[src/rtl/no_lut_node_if.sv]
// -----------------------------------------------------------------------------
// no_lut_node_if
// Bundle between the network controller (master) and one Boolean-network
// node (slave).
//
// Controller -> node:
//   reset_nos   network re-init strobe, loads init_state into both copies
//   init_state  initial node value used on reset_nos
//   start_s0    step request for the slow trajectory copy
//   start_s1    step request for the fast trajectory copy
//   in_s0       regulator values from the slow trajectory, bit i = regulator i
//   in_s1       regulator values from the fast trajectory
//   cfg_we      truth-table write strobe
//   cfg_lut     new truth table, bit k = output for input pattern k
// Node -> controller / neighbours:
//   s0, s1            registered slow / fast copy state
//   node_s0, node_s1  fan-out copies of s0 / s1
//   match             combinational s0 == s1
//   fixed             last fast step produced no change
//   flip_cnt          saturating count of fast-copy value changes
// -----------------------------------------------------------------------------
interface no_lut_node_if #(
    parameter int NUM_IN = 4,
    parameter int CNT_W  = 16
);
    logic                    reset_nos;
    logic                    init_state;
    logic                    start_s0;
    logic                    start_s1;
    logic [NUM_IN-1:0]       in_s0;
    logic [NUM_IN-1:0]       in_s1;
    logic                    cfg_we;
    logic [(1<<NUM_IN)-1:0]  cfg_lut;

    logic                    s0;
    logic                    s1;
    logic                    node_s0;
    logic                    node_s1;
    logic                    match;
    logic                    fixed;
    logic [CNT_W-1:0]        flip_cnt;

    // Controller side: drives strobes, inputs and configuration.
    modport master (
        output reset_nos, init_state, start_s0, start_s1,
               in_s0, in_s1, cfg_we, cfg_lut,
        input  s0, s1, node_s0, node_s1, match, fixed, flip_cnt
    );

    // Node side: consumes strobes, produces its state outputs.
    modport slave (
        input  reset_nos, init_state, start_s0, start_s1,
               in_s0, in_s1, cfg_we, cfg_lut,
        output s0, s1, node_s0, node_s1, match, fixed, flip_cnt
    );
endinterface

[src/rtl/no_lut_node.sv]
// -----------------------------------------------------------------------------
// no_lut_node
// Boolean-network node with a run-time-loadable truth table over NUM_IN
// regulator inputs. Two trajectory copies are kept: s0 (slow, steps on every
// second start_s0) and s1 (fast, steps on every start_s1). The fast copy also
// reports per-node fixed-point detection and a saturating flip counter.
//
// Ports:
//   clk  rising-edge clock
//   rst  synchronous active-high reset (restores the default OR table)
//   bus  no_lut_node_if.slave bundle (strobes, inputs, config, state outputs)
// -----------------------------------------------------------------------------
module no_lut_node #(
    parameter int NUM_IN = 4,
    parameter int CNT_W  = 16
) (
    input  logic              clk,
    input  logic              rst,
    no_lut_node_if.slave      bus
);

    localparam int LUT_W = 1 << NUM_IN;

    // Default table is the OR of all inputs: only the all-zero pattern gives 0,
    // which reproduces the legacy two-input OR node.
    localparam logic [LUT_W-1:0] LUT_DEFAULT = {{(LUT_W-1){1'b1}}, 1'b0};
    localparam logic [CNT_W-1:0] CNT_MAX     = '1;
    localparam logic [CNT_W-1:0] CNT_ONE     = CNT_W'(1);

    logic [LUT_W-1:0]  r_lut;
    logic              r_s0;
    logic              r_s1;
    logic              r_pass;
    logic              r_fixed;
    logic [CNT_W-1:0]  r_flipCnt;

    logic              w_nextS0;
    logic              w_nextS1;

    // Next values always come from the table currently held; a table written
    // in the same cycle only affects steps from the following cycle onward.
    assign w_nextS0 = r_lut[bus.in_s0];
    assign w_nextS1 = r_lut[bus.in_s1];

    // State update. rst overrides everything including a table write;
    // reset_nos re-initialises the trajectories but leaves the table alone and
    // swallows any start strobes in the same cycle. The slow copy alternates
    // between computing and holding via r_pass, so after reset_nos it updates
    // on the 1st, 3rd, 5th... start_s0, and after rst the first start only arms.
    always_ff @(posedge clk) begin
        if (rst) begin
            r_lut     <= LUT_DEFAULT;
            r_s0      <= 1'b0;
            r_s1      <= 1'b0;
            r_pass    <= 1'b0;
            r_fixed   <= 1'b0;
            r_flipCnt <= '0;
        end else begin
            if (bus.cfg_we) begin
                r_lut <= bus.cfg_lut;
            end

            if (bus.reset_nos) begin
                r_s0      <= bus.init_state;
                r_s1      <= bus.init_state;
                r_pass    <= 1'b1;
                r_fixed   <= 1'b0;
                r_flipCnt <= '0;
            end else begin
                if (bus.start_s0) begin
                    if (r_pass) begin
                        r_s0   <= w_nextS0;
                        r_pass <= 1'b0;
                    end else begin
                        r_pass <= 1'b1;
                    end
                end

                if (bus.start_s1) begin
                    r_s1    <= w_nextS1;
                    r_fixed <= (w_nextS1 == r_s1);
                    // Count changes but stick at the maximum rather than wrap.
                    if ((w_nextS1 != r_s1) && (r_flipCnt != CNT_MAX)) begin
                        r_flipCnt <= r_flipCnt + CNT_ONE;
                    end
                end
            end
        end
    end

    assign bus.s0       = r_s0;
    assign bus.s1       = r_s1;
    assign bus.node_s0  = r_s0;
    assign bus.node_s1  = r_s1;
    assign bus.match    = (r_s0 == r_s1);
    assign bus.fixed    = r_fixed;
    assign bus.flip_cnt = r_flipCnt;

endmodule

[src/flat_wrapper.sv]
// flat-port wrapper written by rule: the top's interface ports become plain ports
module no_lut_node_flat 
#(
    parameter int NUM_IN = 4,
    parameter int CNT_W  = 16
)
  (clk, rst, bus_reset_nos, bus_init_state, bus_start_s0, bus_start_s1, bus_in_s0, bus_in_s1, bus_cfg_we, bus_cfg_lut, bus_s0, bus_s1, bus_node_s0, bus_node_s1, bus_match, bus_fixed, bus_flip_cnt);
  no_lut_node_if #(.NUM_IN(NUM_IN), .CNT_W(CNT_W)) bus_i ();
  input  logic clk;
  input  logic rst;
  input wire logic [$bits(bus_i.reset_nos)-1:0] bus_reset_nos;
  input wire logic [$bits(bus_i.init_state)-1:0] bus_init_state;
  input wire logic [$bits(bus_i.start_s0)-1:0] bus_start_s0;
  input wire logic [$bits(bus_i.start_s1)-1:0] bus_start_s1;
  input wire logic [$bits(bus_i.in_s0)-1:0] bus_in_s0;
  input wire logic [$bits(bus_i.in_s1)-1:0] bus_in_s1;
  input wire logic [$bits(bus_i.cfg_we)-1:0] bus_cfg_we;
  input wire logic [$bits(bus_i.cfg_lut)-1:0] bus_cfg_lut;
  output wire logic [$bits(bus_i.s0)-1:0] bus_s0;
  output wire logic [$bits(bus_i.s1)-1:0] bus_s1;
  output wire logic [$bits(bus_i.node_s0)-1:0] bus_node_s0;
  output wire logic [$bits(bus_i.node_s1)-1:0] bus_node_s1;
  output wire logic [$bits(bus_i.match)-1:0] bus_match;
  output wire logic [$bits(bus_i.fixed)-1:0] bus_fixed;
  output wire logic [$bits(bus_i.flip_cnt)-1:0] bus_flip_cnt;
  assign bus_i.reset_nos = bus_reset_nos;
  assign bus_i.init_state = bus_init_state;
  assign bus_i.start_s0 = bus_start_s0;
  assign bus_i.start_s1 = bus_start_s1;
  assign bus_i.in_s0 = bus_in_s0;
  assign bus_i.in_s1 = bus_in_s1;
  assign bus_i.cfg_we = bus_cfg_we;
  assign bus_i.cfg_lut = bus_cfg_lut;
  assign bus_s0 = bus_i.s0;
  assign bus_s1 = bus_i.s1;
  assign bus_node_s0 = bus_i.node_s0;
  assign bus_node_s1 = bus_i.node_s1;
  assign bus_match = bus_i.match;
  assign bus_fixed = bus_i.fixed;
  assign bus_flip_cnt = bus_i.flip_cnt;
  no_lut_node #(.NUM_IN(NUM_IN), .CNT_W(CNT_W)) u_core (.clk(clk), .rst(rst), .bus(bus_i));
endmodule
[config.mk]
export PLATFORM = asap7
export DESIGN_NAME = no_lut_node_flat
export DESIGN_NICKNAME = d
export VERILOG_FILES = /design/src/rtl/no_lut_node_if.sv /design/src/rtl/no_lut_node.sv /design/src/flat_wrapper.sv
export SDC_FILE = /design/constraint.sdc
export NUM_CORES = 1
export LEC_CHECK = 0
export BUFFER_PORTS_ARGS = -buffer_cell BUFx2_ASAP7_75t_R
export CELL_PAD_IN_SITES_DETAIL_PLACEMENT = 0
export CELL_PAD_IN_SITES_GLOBAL_PLACEMENT = 1
export CORE_ASPECT_RATIO = 0.5
export CORE_UTILIZATION = 45
export CORNER = TC
export CTS_CLUSTER_SIZE = 28
export DETAILED_ROUTE_END_ITERATION = 7
export PLACE_DENSITY = 0.86
export REMOVE_ABC_BUFFERS = 1
export SLEW_MARGIN = 20
export SYNTH_ARGS = -nofsm -noshare
export SYNTH_HDL_FRONTEND = slang
export SYNTH_SLANG_ARGS = --single-unit
export TNS_END_PERCENT = 100
[constraint.sdc]
# times in ps, capacitances in fF
create_clock -name clk -period 1024 [get_ports clk]
set_clock_uncertainty 5 [all_clocks]
set_input_delay 51.2 -clock clk [delete_from_list [all_inputs] [get_ports clk]]
set_output_delay 51.2 -clock clk [all_outputs]
set_load 2 [all_outputs]
**After elaboration in Yosys (flattened, before gate mapping)**

Cells that the tools add are included.

- Bits in registers: 36
- Input port bits: 31
- Output and inout port bits: 22
- Logic and storage cells: 32

- $add $sub $neg: 1
- $lt $le $gt $ge: 2
- Equal/unequal tests: 4
- Muxes and demuxes: 12
- Reduce and logical (&&, ||, !) cells: 7

Operators by type and width:

| cell | count |
|---|---|
| adder 16 x 1 -> 16 bit, second input constant | 1 |
| != test 16 bit, second input constant | 1 |
| < comparator 4 x 5 -> 1 bit, second input constant | 2 |
| two-way mux 1 bit | 10 |
| binary-select mux 1 bit (select 4 bit) | 2 |
| nonzero test 2 bit | 3 |
| AND reduction 2 bit | 2 |
| equality test 1 bit | 2 |
| OR reduction 2 bit | 1 |
| logical AND 1 bit | 1 |
| != test 1 bit | 1 |

**Longest topological paths before layout**

Gate-level depths: netlist of the first run.

- Depth after elaboration: 5
- Gate-level depth with buffers: 10
- Mapped depth without buffers: 7

**Worst setup path after synthesis of the first run**

OpenSTA, ideal clock, no wires.

- Kind: flip-flop to flip-flop
- Start point: reg u_core.r_flipCnt[0], in the netlist u_core.bus.flip_cnt[0]
- End point: reg u_core.r_flipCnt[12], in the netlist u_core.bus.flip_cnt[12]
- Library setup time: 20.2 ps
- Data arrival time: 313.9 ps
- Data required time: 998.8 ps
- Path slack: 684.9 ps
- Stages on the path, launching flop included: 8
- Path buffers: 0
- Period minus slack after synthesis: 339.1 ps
- Path through: DFFHQNx1 > OR5x1 > OR4x1 > OR3x1 > AND5x2 > INVx1 > OR4x1 > AND3x2

- Longest elaborated chain between the ends: 3
- Elaborated cells on any way between the ends: 4
- Those cells by class: 1 x add/sub; 1 x eq/ne; 2 x reduce/logical

RTL lines:

| what | line | text |
|---|---|---|
| start: declaration | no_lut_node.sv:35 | `logic [CNT_W-1:0] r_flipCnt;` |
| start signal: assignment | no_lut_node.sv:84 | `r_flipCnt <= r_flipCnt + CNT_ONE;` |
| branches (longest 3 deep; another with adder 16 x 1 -> 16 bit) | -- |  |

Several ways; the timed one is not identified.
A chain may end at the register's enable or synchronous reset.

**Worst setup path in the final report of the first run**

Ends and elaborated chain as after synthesis.

==> key figures, run 1 <==
Timing
  • Setup TNS: 0 ps
  • Max Freq: 2805 MHz
  • Hold Fails Final Rpt: 0
  • Slew Limit Headroom: about two thirds
  • Final period util: a little over a third
  • Hold slack: 17.31 ps
  • Final worst path period need: 356.5 ps
  • Total setup violations reported at the end of the flow: 0
  • Max-slew violations: 0
  • RSZ-0062 raised after global routing: no
  • Slew @ Worst Pin: between 100 and 150 ps

Routing
  • Detail Route M3 WL: around 250 um
  • Vias per inst: roughly 6.6
  • # DRC: 0
  • DR WL/cell: 1.588 um
  • Drt first pass iters: 2
  • Final ANT Viol Nets: 0
  • Post-route M2 wirelength: 231 um
  • Vias: 2,350
  • DR WL M4: ~37 um
  • DR iter-0 viols: 28
  • Total Wirelength: 562 um

Layout
  • Layout fillers: 367
  • Final Util: 54.49%
  • Share of cells above drive strength 1: between 40% and 50%
  • Design Area, Final: about 36 um^2
  • Non-Filler Instances: 354
  • Final nets: between 300 and 400
  • Diodes inserted: 0
  • Synth-to-Final Area Change: 15.65%

Power and ir drop
  • P per Cell Area: ~2500 nW/um^2
  • Clk pwr share: 30.3%
  • Sequential power share: 49.7%
  • Comb power frac: 20.0%
  • Internal Power: 64.55 uW
  • Pleak: slightly above 0.03 uW
  • VDD IR-drop max: 0.7768 mV
  • Sw frac: around 28%
  • P_sw: 25.17 uW

Worst setup path
  • Buffers plus inverters on the worst setup path: 1
  • CP Launch Type: register
  • Worst setup EP type: register
  • Delay-heaviest family, CP: simple AND/OR/NAND/NOR gates
  • Most Frequent Cell on Critical Path: OR4x1
  • Critical path cell sequence: OR5x1 > OR4x1 > OR3x1 > AND5x2 > INVx1 > OR4x1 > AND3x2
  • CP max FO: 7
  • CP max stage cell: DFFHQNx1
  • CP peak stage delay: 73 ps
  • CP required: approximately 1100 ps
  • Worst endpoint data arrival time: 395 ps
  • Setup CP Type: reg2reg

Placement
  • Placed Cells: 344
  • DP HPWL: 445.5 um
  • Port Buffer Count: 52
  • DP Area: 35.09 um^2
  • Placer congestion estimate: 0.5112

Synthesis
  • Post-Synthesis Cells: about 260
  • Post-synth top area share: 33.54%
  • Primary FF master, synth: DFFHQNx1
  • Top cells by area, synth: DFFHQNx1, NAND2x1, OA211x2
  • Ys async rst share: 0%
  • Post-synth top area cell: DFFHQNx1
  • Cell area after synthesis: 31.30 um^2
  • #FFs+latches synth: 36
  • Sequential area share after synthesis: 33.54%
  • Yosys cell types: 30
  • Commonest cells in the netlist: NAND2x1, INVx1, DFFHQNx1, AO21x1, OR2x2
  • Top-count cell post-synth: NAND2x1
  • Syn_area_per_cell: 0.1186 um^2
  • Synthesis Warnings: 1

Floorplanning
  • Die area: 109.0 um^2
  • Die X: around 14 um
  • Row cnt: 21
  • Die Ht: 7.898 um
  • Core area: approximately 66 um^2
  • Num ports: between 50 and 60
  • Initial Util: about 47%

Global routing
  • Vias in the first global route: about 2,200
  • Total track usage: 6.575%
  • Largest net degree at the start of global routing: 33
  • First-pass GRT wire length: 922 um
  • Total grt overflow: 0

Status
  • Status: complete, no violations

Clocking
  • Num CTS Buffers: 5
  • Clock sink total: 36
  • Setup bufs post-CTS: 0
  • Hold-fix buffers, CTS: 0
  • CTS H-tree depth: 2
  • Clock Latency Late Sink: 56 ps
  • Reg clk slew, reported paths: 23 ps
  • CTS tree: built
  • Clock Path Buffers: 2
  • CTS resizes: 0
  • CTS root buffer: BUFx4

Run
  • Max Cap Viol: 0

Min path
  • Hold Crit Class: in2reg
==> final timing paths <==
kind                                              start                      end  slack, ps  depth (start not counted)
worst max register to register   u_core.bus.flip_cnt[0]  u_core.bus.flip_cnt[12]        668                          7
worst min-delay path                      bus_reset_nos            u_core.r_pass         17                          2
worst max-delay path             u_core.bus.flip_cnt[0]  u_core.bus.flip_cnt[12]        668                          7
worst min register to register  u_core.bus.flip_cnt[15]  u_core.bus.flip_cnt[15]         59                          1
==> through the flow <==
| stage | setup WS [ps] | power [uW] |
|---|---|---|
| after floorplan | 684.6 | 58.58 |
| after global placement | 663.9 | 63.81 |
| after detailed placement | 659.5 | 64.01 |
| after CTS | 668.4 | 90.01 |
| after global routing | 658.7 | 92.57 |
| final | 667.5 | 89.75 |
==> per-layer routing <==
| layer | track usage [%] | vias up | share of wire (%) |
|---|---|---|---|
| M6 | 0 | 0 | 0 |
| M5 | 3.182 | 0 | 6.8 |
| M1 | - | 987 | - |
| M7 | 0 | - | 0 |
| M2 | 13.33 | 1222 | 41 |
| M3 | 12.92 | 96 | 45 |
| M4 | 2.948 | 45 | 6.6 |
==> layout make-up <==
class                   instances  area (um^2)  share of cell area [%]
inverters                      37        1.618                   4.470
multi-input cells             177        17.96                   49.62
clock inverters                 1      0.07290                  0.2014
well taps                      42        1.225                   3.383
clock buffers                   7       0.7436                   2.054
flip-flops and latches         36        10.50                   29.00
repair buffers                 54        4.082                   11.28
==> power by group through the flow <==
stage | combinational, uW | sequential [uW] | clock (uW)
6_report | 17.9 | 44.6 | 27.2
5_1_grt | 18.8 | 44.7 | 29.1
4_1_cts | 17.7 | 44.6 | 27.7
3_5_place_dp | 17.7 | 46.3 | 0
3_3_place_gp | 17.5 | 46.3 | 0
2_1_floorplan | 12.5 | 46.1 | 0
==> layout by cell type, fill, tap and decap left out <==
cell | Yosys | final
AOI21x1 | 5 | 5
OR5x1 | 4 | 4
INVx3 | 0 | 1
AO21x2 | 1 | 1
NOR2x1 | 7 | 7
AO31x2 | 2 | 2
AOI211x1 | 1 | 1
NAND2x2 | 1 | 1
OA33x2 | 2 | 2
AND4x1 | 3 | 3
DFFHQNx1 | 36 | 36
AND3x1 | 10 | 10
BUFx4f | 1 | 2
OA31x2 | 1 | 1
AND3x2 | 2 | 2
OA211x2 | 19 | 19
INVx1 | 37 | 37
OR4x1 | 8 | 8
OR2x2 | 21 | 21
OR3x1 | 8 | 8
BUFx6f | 2 | 2
BUFx2 | 10 | 52
AO32x1 | 2 | 2
OAI21x1 | 3 | 3
AND2x2 | 6 | 6
BUFx4 | 0 | 5
NAND2x1 | 38 | 38
OA21x2 | 4 | 4
AO21x1 | 23 | 23
XNOR2x2 | 5 | 5
AND5x2 | 1 | 1
==> cells by family after synthesis <==
kind of cell,count (synthesis),share of synthesized area [%]
AO/OA/AOI/OAI,63,22.54
XOR/XNOR,5,2.562
buffers and inverters,51,9.082
flip-flops,36,33.54
AND/OR/NAND/NOR,109,32.28
==> state kept, by name (all words and copies together) (netlist names) <==
name                 cells
u_core.bus.node_s1       1
u_core.r_lut            16
u_core.bus.node_s0       1
u_core.bus.fixed         1
u_core.r_pass            1
u_core.bus.flip_cnt     16
(Power assumes the default switching activity.)
==> run 2, diff against run 1 <==
Settings changed: CORE_UTILIZATION 45 to 38, PLACE_DENSITY 0.86 to 0.77.
Clock period 1024 ps to 300 ps, I/O delays scaled along.
==> key figures, run 2 (synthesized netlist as in run 1, its figures left out) <==
Floorplanning
  • Core area: 79.48 um^2
  • Num ports: 53
  • Row cnt: 23
  • Initial Util: slightly below 40%
  • Die area: 124.9 um^2
  • Die Ht: roughly 8.4 um
  • Die X: roughly 15 um

Clocking
  • Num CTS Buffers: 5
  • CTS tree: built
  • Clock Path Buffers: 2
  • CTS H-tree depth: 2
  • Clock Latency Late Sink: ~56 ps
  • Clock sink total: 36
  • CTS root buffer: BUFx4
  • Reg clk slew, reported paths: 22 ps

Worst setup path
  • CP Launch Type: register
  • CP required: approximately 350 ps
  • CP max stage cell: DFFHQNx1
  • Buffers plus inverters on the worst setup path: 1
  • Critical path cell sequence: OR5x1 > OR4x1 > OR3x1 > AND5x2 > BUFx6f > AND4x1 > OA211x2
  • CP max FO: 4
  • Worst endpoint data arrival time: 355 ps
  • Delay-heaviest family, CP: simple AND/OR/NAND/NOR gates
  • Setup CP Type: reg2reg
  • Worst setup EP type: register
  • CP peak stage delay: 55 ps

Power and ir drop
  • Sw frac: around 27%
  • P per Cell Area: 7706 nW/um^2
  • Comb power frac: 25.1%
  • Pleak: 0.03989 uW
  • VDD IR-drop max: 2.744 mV
  • P_sw: 88.68 uW
  • Internal Power: roughly 230 uW
  • Clk pwr share: 28.2%
  • Sequential power share: 46.6%

Layout
  • Final nets: 410
  • Diodes inserted: 0
  • Layout fillers: around 450
  • Commonest non-fill, non-tap cells in the layout: BUFx2, NAND2x1, INVx1, DFFHQNx1, BUFx3
  • Non-Filler Instances: about 430
  • Commonest non-fill, non-tap cell in the layout: BUFx2
  • Synth-to-Final Area Change: 33.82%
  • Share of cells above drive strength 1: around half

Global routing
  • Vias in the first global route: 2,593
  • Total track usage: 6.538%
  • Total grt overflow: 0
  • First-pass GRT wire length: 1073 um
  • Largest net degree at the start of global routing: 33

Status
  • Status: finished with violations
  • Failing checks: negative setup slack

Routing
  • Vias per inst: 6.047
  • Final ANT Viol Nets: 0
  • Total Wirelength: 636 um
  • # DRC: 0
  • Post-route M2 wirelength: 257 um
  • Vias: roughly 2,600
  • Top routing layer in use: M5
  • DR iter-0 viols: 52
  • DR WL/cell: ~1.5 um
  • Drt first pass iters: 4
  • Detail Route M3 WL: roughly 300 um
  • DR WL M4: 40 um

Placement
  • Placed Cells: 384
  • Port Buffer Count: 52
  • Placement Setup Slack: -14.71 ps
  • Placer congestion estimate: 0.5178
  • DP HPWL: between 500 and 600 um

Timing
  • Max-slew violations: 0
  • Final period util: 102.6%
  • Slew Limit Headroom: 67.01%
  • Setup TNS: -50.94 ps
  • Total setup violations reported at the end of the flow: 12
  • Slew @ Worst Pin: ~110 ps
  • RSZ-0062 raised after global routing: yes
  • Hold Fails Final Rpt: 0
  • Worst setup margin: -7.886 ps
  • Final worst path period need: 307.9 ps
  • Max Freq: 3248 MHz

Min path
  • Hold Crit Class: in2reg

Run
  • Max Cap Viol: 0
run 2: changes by cell type in the layout (fill, tap and decap cells not counted), sizes merged:
| cell | delta |
|---|---|
| INV | -1 |
| BUF | +69 |
run 2: per-stage QoR:
stage                     cell area (um^2)  utilization (%)  hold WS [ps]  total power (uW)
after global placement               38.42            48.34         43.09             228.2
after detailed placement             38.42            48.34         43.60             228.9
after global routing                 41.89            52.71        0.3380             332.6
final                                41.89            52.71         1.060             322.8
after floorplan                      30.08                -         15.73             199.9
after CTS                            41.82            52.61       0.08327             324.4
run 2: worst paths after layout:
kind	startpoint	endpoint	slack [ps]	cells after the start
hold reg to reg	u_core.bus.flip_cnt[15]	u_core.bus.flip_cnt[15]	58	1
setup / recovery	u_core.bus.flip_cnt[0]	u_core.bus.flip_cnt[14]	-8	7
hold / removal	bus_start_s0	u_core.bus.node_s0	1	4
setup reg to reg	u_core.bus.flip_cnt[0]	u_core.bus.flip_cnt[14]	-8	7
run 2: area by class of cell:
type	count	area (um^2)	area share (%)
sequential	36	10.50	25.06
timing repair buffer	122	9.623	22.97
tap	46	1.341	3.202
inverter	37	1.633	3.898
multi-input combinational	177	18.02	43.02
clock buffer	8	0.7727	1.845
run 2: power groups by stage:
| stage | Combinational, uW | Sequential [uW] | Clock [uW] |
|---|---|---|---|
| 2_1_floorplan | 42.6 | 157 | 0 |
| 3_3_place_gp | 71.8 | 156 | 0 |
| 3_5_place_dp | 72.6 | 156 | 0 |
| 4_1_cts | 81.5 | 151 | 92.3 |
| 5_1_grt | 85.4 | 151 | 96.4 |
| 6_report | 81.2 | 150 | 91.1 |
run 2: worst reg2reg max path, stage by stage (launching register included):
cell and delay [ps]:
DFFHQNx1 55, OR5x1 53, OR4x1 48, OR3x1 43, AND5x2 33, BUFx6f 22
AND4x1 15, OA211x2 30
run 2: repair_timing:
item                                   in CTS  in global routing
cloned                                      0                  0
resized for setup                           5                  0
setup endpoints to repair                  13                 16
pin swaps                                  23                  7
hold buffers                               31                  1
setup buffers                               2                  0
endpoints found under the hold margin      23                  1
run 2: per-layer routing:
layer	global-route usage, %	up-vias
M7	0	-
M6	0	0
M5	2.851	0
M4	2.419	46
M3	13.10	99
M2	13.63	1308
M1	-	1123
==> run 3, diff against run 2 <==
Settings changed: ABC_AREA set to 1, CORE_UTILIZATION 38 to 39.
==> key figures, run 3 <==
Clocking
  • Clock Latency Late Sink: 56 ps
  • CTS tree: built
  • CTS H-tree depth: 2
  • Clock Path Buffers: 2
  • Num CTS Buffers: 5
  • Reg clk slew, reported paths: 22 ps
  • CTS root buffer: BUFx4
  • CTS resizes: 0
  • Clock sink total: 36

Worst setup path
  • Worst endpoint data arrival time: ~340 ps
  • CP required: between 300 and 400 ps
  • Setup CP Type: reg2reg
  • CP max stage cell: DFFHQNx1
  • Worst Setup SP: u_core.bus.flip_cnt[4]
  • Worst setup EP type: register
  • CP Launch Type: register
  • Delay-heaviest family, CP: simple AND/OR/NAND/NOR gates
  • Buffers plus inverters on the worst setup path: 2
  • Critical path cell sequence: NOR2x1 > NAND2x1 > NOR3x2 > AOI21x1 > INVx4 > BUFx3 > OR2x4 > OAI21x1 > NOR2x2
  • Worst reg2reg setup slack: 12 ps
  • CP max FO: 8
  • CP peak stage delay: 65 ps
  • Critical R2R Launch: u_core.bus.flip_cnt[4]

Floorplanning
  • Die area: 137.7 um^2
  • Core area: 87.83 um^2
  • Die X: about 16 um
  • Num ports: between 50 and 60
  • Row cnt: 24
  • Die Ht: 8.814 um
  • Initial Util: 41.24%

Timing
  • Final worst path period need: 287.6 ps
  • Slew Limit Headroom: between 60% and 70%
  • Total setup violations reported at the end of the flow: 0
  • Final period util: approximately 96%
  • RSZ-0062 raised after global routing: no
  • Max-slew violations: 0
  • Hold Fails Final Rpt: 0
  • Max Freq: 3477 MHz
  • Slew @ Worst Pin: 103.6 ps

Power and ir drop
  • P_sw: 105.1 uW
  • Sequential power share: 46.3%
  • Internal Power: 228.9 uW
  • VDD IR-drop max: about 1.9 mV
  • P per Cell Area: 7445 nW/um^2
  • Comb power frac: between 20% and 30%
  • Sw frac: 31.45%
  • Pleak: 0.03697 uW
  • Clk pwr share: 27.2%
  • Pwr Total: 334.0 uW

Layout
  • Final nets: ~420
  • Commonest non-fill, non-tap cells in the layout: BUFx2, AOI21x1, OAI21x1
  • Diodes inserted: 0
  • Synth-to-Final Area Change: 23.87%
  • Commonest non-fill, non-tap cell in the layout: BUFx2
  • Share of cells above drive strength 1: 39.09%
  • Design Area, Final: 44.86 um^2

Routing
  • DR iter-0 viols: 28
  • DR WL/cell: 1.548 um
  • Total Wirelength: 684 um
  • Detail Route M3 WL: 314 um
  • Drt first pass iters: 3
  • DR WL M4: about 53 um
  • Final ANT Viol Nets: 0
  • Vias: 2,710
  • Vias per inst: 6.131
  • Post-route M2 wirelength: around 280 um
  • # DRC: 0

Synthesis
  • Synthesis Warnings: 1
  • Ys async rst share: 0%
  • Syn_area_per_cell: roughly 0.12 um^2
  • Post-synth top area cell: DFFHQNx1
  • #FFs+latches synth: 36
  • Top-count cell post-synth: AOI21x1
  • Sequential area share after synthesis: 28.99%
  • Primary FF master, synth: DFFHQNx1
  • Commonest cells in the netlist: AOI21x1, OAI21x1, DFFHQNx1, INVx1, NOR2x1
  • Post-Synthesis Cells: 297
  • Cell area after synthesis: 36.22 um^2
  • Top cells by area, synth: DFFHQNx1, AOI21x1, OAI21x1
  • Post-synth top area share: 28.99%
  • Yosys cell types: 30

Global routing
  • First-pass GRT wire length: 1199 um
  • Largest net degree at the start of global routing: 19
  • Vias in the first global route: roughly 2,800
  • Total track usage: 6.680%
  • Total grt overflow: 0

Placement
  • Port Buffer Count: 52
  • Placer congestion estimate: 0.5495
  • DP Area: 41.01 um^2
  • DP HPWL: 550.6 um

Min path
  • Min-delay src: bus_cfg_we
  • Hold Crit Class: in2reg

Run
  • Max Cap Viol: 0

Status
  • Status: complete, no violations
-- run 3: cell types whose count changed after synthesis, sizes merged, moves of 14 or more --
cell	before	now
AOI21	5	48
NOR2	7	29
OAI21	3	46
OR2	21	1
OA211	19	1
NAND2	39	25
-- run 3: worst paths after layout --
check	endpoint	cells past startpoint
max	u_core.bus.flip_cnt[2]	9
min	u_core.r_lut[2]	2
max reg2reg	u_core.bus.flip_cnt[2]	9
min reg2reg	u_core.r_lut[5]	1
-- run 3: layout make-up --
type,count,area (um^2)
Inverter,44,2.114
Fill cell,487,42.97
Clock buffer,8,0.7727
Tap cell,48,1.400
Sequential cell,36,10.50
Timing Repair Buffer,105,8.004
Multi-Input combinational cell,201,22.07
-- run 3: cells by family (layout without fill, tap and decap cells) --
logic type | after synthesis | in the layout | share of synthesized area [%]
compound gates | 116 | 116 | 35.83
xor+xnor | 7 | 7 | 3.100
buf+inv | 60 | 157 | 10.06
flops | 36 | 36 | 28.99
simple gates | 78 | 78 | 22.02
-- run 3: power groups by stage --
| stage | registers, uW | logic, uW | clock network [uW] |
|---|---|---|---|
| after floorplan | 160 | 51.3 | 0 |
| after global placement | 160 | 78.9 | 0 |
| after detailed placement | 160 | 79.8 | 0 |
| after CTS | 155 | 88.6 | 92.2 |
| after global routing | 155 | 93.3 | 96.6 |
| final | 155 | 88.6 | 90.7 |
-- run 3: worst register-to-register path: cells and delay by family (launching register included) --
kind / cells / stage delay (ps)
simple gates: 5 / 125
buf+inv: 2 / 41
flops: 1 / 65
compound gates: 2 / 50
-- run 3: repair_timing --
| action | CTS | global route |
|---|---|---|
| setup endpoints to repair | 0 | 1 |
| hold buffers | 40 | 1 |
| setup buffers | 0 | 1 |
| hold endpoints to repair | 20 | 1 |
-- run 3: routing by layer --
metal  GRT usage [%]  up-vias  part of all wire [%]
M1                 -     1154                     -
M2             14.39     1412                    41
M3             12.63      106                    46
M4             2.651       38                   7.7
M5             3.001        0                   5.6
M6                 0        0                     0
M7                 0        -                     0
-- run 3: per-stage QoR --
| stage | setup TNS, ps | hold WS (ps) | instances | util [%] | setup slack [ps] |
|---|---|---|---|---|---|
| after floorplan | -542.6 | 6.534 | 281 | - | -48.78 |
| after global placement | 0 | 35.30 | 392 | 46.70 | 14.70 |
| after detailed placement | 0 | 35.95 | 392 | 46.70 | 8.560 |
| after CTS | 0 | 0.1487 | 440 | 50.90 | 7.162 |
| after global routing | 0 | 0.8317 | 442 | 51.08 | 1.266 |
| final | 0 | 0.7860 | 442 | 51.08 | 12.39 |
